$ cat config.mk
export PLATFORM = asap7
export DESIGN_NAME = serial_mag_comp
export DESIGN_NICKNAME = d
export VERILOG_FILES = /design/src/rtl/serial_mag_comp_pkg.sv /design/src/rtl/serial_mag_comp_bit_rel_step.sv /design/src/rtl/serial_mag_comp.sv
export SDC_FILE = /design/constraint.sdc
export NUM_CORES = 1
export LEC_CHECK = 0
export BUFFER_PORTS_ARGS = -buffer_cell BUFx2_ASAP7_75t_R
export CAP_MARGIN = 20
export CORE_ASPECT_RATIO = 1.2
export CORE_UTILIZATION = 40
export CORNER = WC
export CTS_CLUSTER_SIZE = 30
export DETAILED_ROUTE_END_ITERATION = 16
export SYNTH_ARGS = -nofsm -noshare
export SYNTH_HDL_FRONTEND = slang
export SYNTH_HIERARCHICAL = 1
export SYNTH_MINIMUM_KEEP_SIZE = 0
export SYNTH_SLANG_ARGS = --single-unit
$ cat constraint.sdc
# times in ps, capacitances in fF
create_clock -name clk -period 570 [get_ports clk]
set_input_delay 57 -clock clk [delete_from_list [all_inputs] [get_ports clk]]
set_output_delay 57 -clock clk [all_outputs]
set_load 3 [all_outputs]
$ cat src/rtl/serial_mag_comp_pkg.sv
// rtl/serial_mag_comp_pkg.sv - shared types and helpers for the bit-serial magnitude comparator
package serial_mag_comp_pkg;

   typedef enum logic [1:0] {
      IDLE = 2'd0,
      RUN  = 2'd1,
      DONE = 2'd2
   } state_t;

   typedef enum logic [1:0] {
      REL_EQ = 2'd0,
      REL_LT = 2'd1,
      REL_GT = 2'd2
   } rel_t;

   // Map the running relation onto the {L,G,E} flag triple; always exactly one-hot.
   function automatic logic [2:0] rel_to_lge(input rel_t rel);
      case (rel)
         REL_LT:  return 3'b100;
         REL_GT:  return 3'b010;
         default: return 3'b001;
      endcase
   endfunction

endpackage

$ cat src/rtl/serial_mag_comp_bit_rel_step.sv
// rtl/serial_mag_comp_bit_rel_step.sv - per-bit relation update; SERIAL_MAG_COMP_MSB_FIRST_EN selects bit order
module bit_rel_step
   import serial_mag_comp_pkg::*;
(
   input  logic a_bit,
   input  logic b_bit,
   input  rel_t rel_in,
   output rel_t rel_out
);

   // Fold one bit pair into the relation accumulated so far.
   always_comb begin
      rel_out = rel_in;
`ifdef SERIAL_MAG_COMP_MSB_FIRST_EN
      // Most-significant bits come first, so the first differing pair is final.
      if (rel_in == REL_EQ && a_bit != b_bit) begin
         rel_out = a_bit ? REL_GT : REL_LT;
      end
`else
      // Least-significant bits come first, so every later differing pair overrides.
      if (a_bit != b_bit) begin
         rel_out = a_bit ? REL_GT : REL_LT;
      end
`endif
   end

endmodule

$ cat src/rtl/serial_mag_comp.sv
// rtl/serial_mag_comp.sv - bit-serial magnitude comparator top; option macro SERIAL_MAG_COMP_MSB_FIRST_EN
module serial_mag_comp
   import serial_mag_comp_pkg::*;
#(
   parameter int WIDTH = 8,
   parameter int CNT_W = $clog2(WIDTH + 1)
) (
   input  logic clk,
   input  logic rst,
`ifdef SERIAL_MAG_COMP_MSB_FIRST_EN
   output logic early_decide,
`endif
   input  logic start,
   input  logic bit_valid,
   input  logic a_bit,
   input  logic b_bit,
   output logic busy,
   output logic done,
   output logic L,
   output logic G,
   output logic E,
   output logic result_valid
);

   state_t           state;
   rel_t             rel;
   rel_t             rel_next;
   logic [CNT_W-1:0] cnt;
   logic [CNT_W-1:0] cnt_inc;
   logic [2:0]       lge_next;

   assign cnt_inc  = cnt + CNT_W'(1);
   assign lge_next = rel_to_lge(rel_next);

   bit_rel_step u_step (
      .a_bit   (a_bit),
      .b_bit   (b_bit),
      .rel_in  (rel),
      .rel_out (rel_next)
   );

   // Control FSM: consumes bit pairs in RUN, publishes the flags on entry to DONE.
   always_ff @(posedge clk) begin
      if (rst) begin
         state        <= IDLE;
         rel          <= REL_EQ;
         cnt          <= '0;
         busy         <= 1'b0;
         done         <= 1'b0;
         L            <= 1'b0;
         G            <= 1'b0;
         E            <= 1'b0;
         result_valid <= 1'b0;
`ifdef SERIAL_MAG_COMP_MSB_FIRST_EN
         early_decide <= 1'b0;
`endif
      end else begin
         done <= 1'b0;
`ifdef SERIAL_MAG_COMP_MSB_FIRST_EN
         early_decide <= 1'b0;
`endif
         case (state)
            // DONE behaves like IDLE for start; done is already high this cycle.
            IDLE, DONE: begin
               if (start) begin
                  state        <= RUN;
                  busy         <= 1'b1;
                  rel          <= REL_EQ;
                  cnt          <= '0;
                  result_valid <= 1'b0;
                  {L, G, E}    <= 3'b000;
               end else begin
                  state <= IDLE;
               end
            end
            RUN: begin
               if (start) begin
                  // Abort and restart; any bit offered alongside start is dropped.
                  rel <= REL_EQ;
                  cnt <= '0;
               end else if (bit_valid) begin
                  rel <= rel_next;
                  cnt <= cnt_inc;
`ifdef SERIAL_MAG_COMP_MSB_FIRST_EN
                  if (rel == REL_EQ && rel_next != REL_EQ) begin
                     early_decide <= 1'b1;
                  end
`endif
                  if (cnt_inc == CNT_W'(WIDTH)) begin
                     state        <= DONE;
                     busy         <= 1'b0;
                     done         <= 1'b1;
                     result_valid <= 1'b1;
                     {L, G, E}    <= lge_next;
                  end
               end
            end
            default: begin
               state <= IDLE;
               busy  <= 1'b0;
            end
         endcase
      end
   end

endmodule

==> impl_metrics.env <==
export IMPL_setup_slack_ps=202
export IMPL_ir_worst_vdd_mv=1.57
export IMPL_yosysWarnings=33
export IMPL_hp_class="in -> reg"
export IMPL_grt_setup_unrepaired="no"
export IMPL_grt_pass1_wl_um=297
export IMPL_htree_levels=1
export IMPL_clk_latency_ps=63
export IMPL_final_fill_count=138
export IMPL_grt_pass1_vias=750
export IMPL_dpl_hpwl_um=137
export IMPL_crit_path_end_kind="register"
export IMPL_clock_skew_ps=4.43
export IMPL_die_h_um=7.67
export IMPL_stdcell_area_um2=12.5
export IMPL_netlist_area_leader_share_pct=38.0
export IMPL_dp_cells=135
export IMPL_cts_setup_buffers=0
export IMPL_p_leak_nw=143
export IMPL_ctsResizeCount=0
export IMPL_setup_tns_ps=0
export IMPL_rows=20
export IMPL_synth_area_um2=10.7
export IMPL_arrival_ps=412
export IMPL_drive_above_1_share_pct=30.3
export IMPL_wl_per_cell_um=1.22
export IMPL_pre_cts_slack_ps=206
export IMPL_cts_max_path_buffers=2
export IMPL_nNetsFinal=106
export IMPL_switching_share_pct=24.9
export IMPL_synth_cells=90
export IMPL_maxSlewHeadroom_pct=69.0
export IMPL_grt_max_degree=12
export IMPL_cts_tree="done"
export IMPL_setup_violations=0
export IMPL_place_congestion=0.468
export IMPL_p_sw_uw=10.7
export IMPL_die_x_um=6.73
export IMPL_numCtsBuffers=3
export IMPL_clock_fmax_mhz=2710
export IMPL_power_share_clock_pct=33.3
export IMPL_finalHoldViolations=0
export IMPL_drt_iter0_drc=4
export IMPL_first_pass_iters=2
export IMPL_synth_area_top_cells="DFFHQNx1 (38%), AO21x1 (9.0%), INVx1 (8.2%)"
export IMPL_final_cells=139
export IMPL_pwr_share_comb_pct=11.9
export IMPL_root_buffer="BUFx2"
export IMPL_io_pin_count=12
export IMPL_synth_nets=96
export IMPL_dieArea_um2=51.6
export IMPL_synth_async_reset_ratio_pct=0
export IMPL_fin_total_pwr_uw=42.8
export IMPL_p_per_area_nw_per_um2=3420
export IMPL_ant_nets=0
export IMPL_share_seq_of_total_power_pct=54.9
export IMPL_cts_sinks=14
export IMPL_io_buffers=11
export IMPL_synth_seq_area_share_pct=38.0
export IMPL_post_route_period_util_pct=64.6
export IMPL_maxCapViolCount=0
export IMPL_placed_area_um2=12.2
export IMPL_critPathLaunchType="register"
export IMPL_antenna_cells=0
export IMPL_cts_hold_buffers=0
export IMPL_drc=0
export IMPL_avgSynthCellArea_um2=0.119
export IMPL_min_period_ps=368
export IMPL_clkTransAtPathRegs_ps=41
export IMPL_synth_seq_cells=14
export IMPL_track_usage_pct=4.56
export IMPL_viasPerCell=5.41
export IMPL_coreArea_um2=25.4
export IMPL_wirelength_um=170
export IMPL_gr_total_overflow=0
export IMPL_critPathSlowestCell="DFFHQNx1"
export IMPL_slew_viol_final=0
export IMPL_worstPathRequired_ps=614
export IMPL_cp_max_fo=8
export IMPL_num_vias=752
export IMPL_synth_distinct_cells=26
export IMPL_synthToLayoutAreaGrowth_pct=16.6
export IMPL_path_class="reg -> reg"
export IMPL_start_util_pct=42.3
export IMPL_synth_area_leader_cell="DFFHQNx1"
export IMPL_synth_ff_type="DFFHQNx1"
export IMPL_crit_chain="INVx1, AND4x1, AND5x1, AO21x1"
export IMPL_crit_path_max_incr_delay_ps=111
export IMPL_tightest_slew_ps=99.3
export IMPL_outcome="finished, final reports clean"
export IMPL_p_int_uw=32.0
[power by group through the flow]
stage / sequential (mW) / clock [mW] / combinational [mW]
after floorplan: 0.0244 / 0 / 0.00465
final: 0.0235 / 0.0143 / 0.00508
after detailed placement: 0.0245 / 0 / 0.00511
after CTS: 0.0235 / 0.0144 / 0.00511
after global placement: 0.0244 / 0 / 0.00507
after global routing: 0.0235 / 0.0152 / 0.00534
[cells by family after synthesis]
family | Yosys count | share of synthesized area [%]
compound gates | 21 | 21.1
xor+xnor | 1 | 1.49
fa+ha+maj | 2 | 2.45
buf+inv | 27 | 13.6
flops | 14 | 38.0
simple gates | 25 | 23.4
[cell usage in the layout (no fill, tap or decap)]
cell type | synthesis | routed
INVx1 | 20 | 20
DFFHQNx1 | 14 | 14
BUFx2 | 4 | 14
AO21x1 | 11 | 11
NOR2x1 | 5 | 5
NAND2x1 | 4 | 4
AOI21x1 | 4 | 4
AND4x1 | 3 | 3
OA211x2 | 3 | 3
AND5x1 | 2 | 2
OR2x2 | 2 | 2
AND2x2 | 2 | 2
OR5x1 | 2 | 2
MAJx2 | 2 | 2
OR3x1 | 1 | 1
XNOR2x2 | 1 | 1
OR4x1 | 1 | 1
AND3x4 | 1 | 1
AND4x2 | 1 | 1
AO221x1 | 1 | 1
AND3x1 | 1 | 1
OA221x2 | 1 | 1
OA21x2 | 1 | 1
BUFx4f | 0 | 1
INVx2 | 1 | 1
[critical path, delay by kind of cell (launching register included)]
kind                   cells  cell delay [ps]
and+or+nand+nor            2              165
DFF                        1              111
buffers and inverters      1               48
AOI/OAI and AO/OA          1               25
[Yosys cell counts, types with 2 or more instances]
library cell and n:
INVx1 20, DFFHQNx1 14, AO21x1 11, NOR2x1 5, AOI21x1 4, BUFx2 4
NAND2x1 4, AND4x1 3, OA211x2 3, AND2x2 2, AND5x1 2, MAJx2 2
OR2x2 2, OR5x1 2
[state kept, by name (all words and copies together) (netlist names)]
register	cells
L	1
state	2
result_valid	1
rel	2
E	1
busy	1
cnt	4
G	1
done	1
[through the flow]
step / hold WS, ps / utilization [%]
after floorplan: 90.4 / -
after global placement: 97.1 / 48.0
after detailed placement: 98.1 / 48.0
after CTS: 22.6 / 49.3
after global routing: 19.0 / 49.3
final: 21.2 / 49.3
[routing by layer]
layer / up-vias / routed length, um / GRT usage [%] / share of wire, %
M1: 315 / - / - / -
M2: 397 / 62 / 8.96 / 36
M3: 29 / 88 / 9.40 / 52
M4: 11 / 12 / 1.78 / 7.1
M5: 0 / 7 / 2.07 / 4.1
M6: 0 / 0 / 0 / 0
M7: - / 0 / 0 / 0
[path summary, 6_finish.rpt]
check                           startpoint  slack, ps  cells past startpoint     end
worst min-delay path                   rst         21                      2  rel[1]
worst min register to register      rel[1]         98                      2  rel[1]
worst max register to register    state[0]        202                      4       L
worst max-delay path              state[0]        202                      4       L
[layout make-up]
cell class | instances | area [um2] | area share [%]
clock buffers | 4 | 0.335 | 2.68
inverters | 21 | 0.933 | 7.46
multi-input cells | 49 | 5.19 | 41.5
flip-flops and latches | 14 | 4.08 | 32.6
well taps | 40 | 1.17 | 9.32
repair buffers | 11 | 0.802 | 6.41
Power figures use the tool's default switching activity.
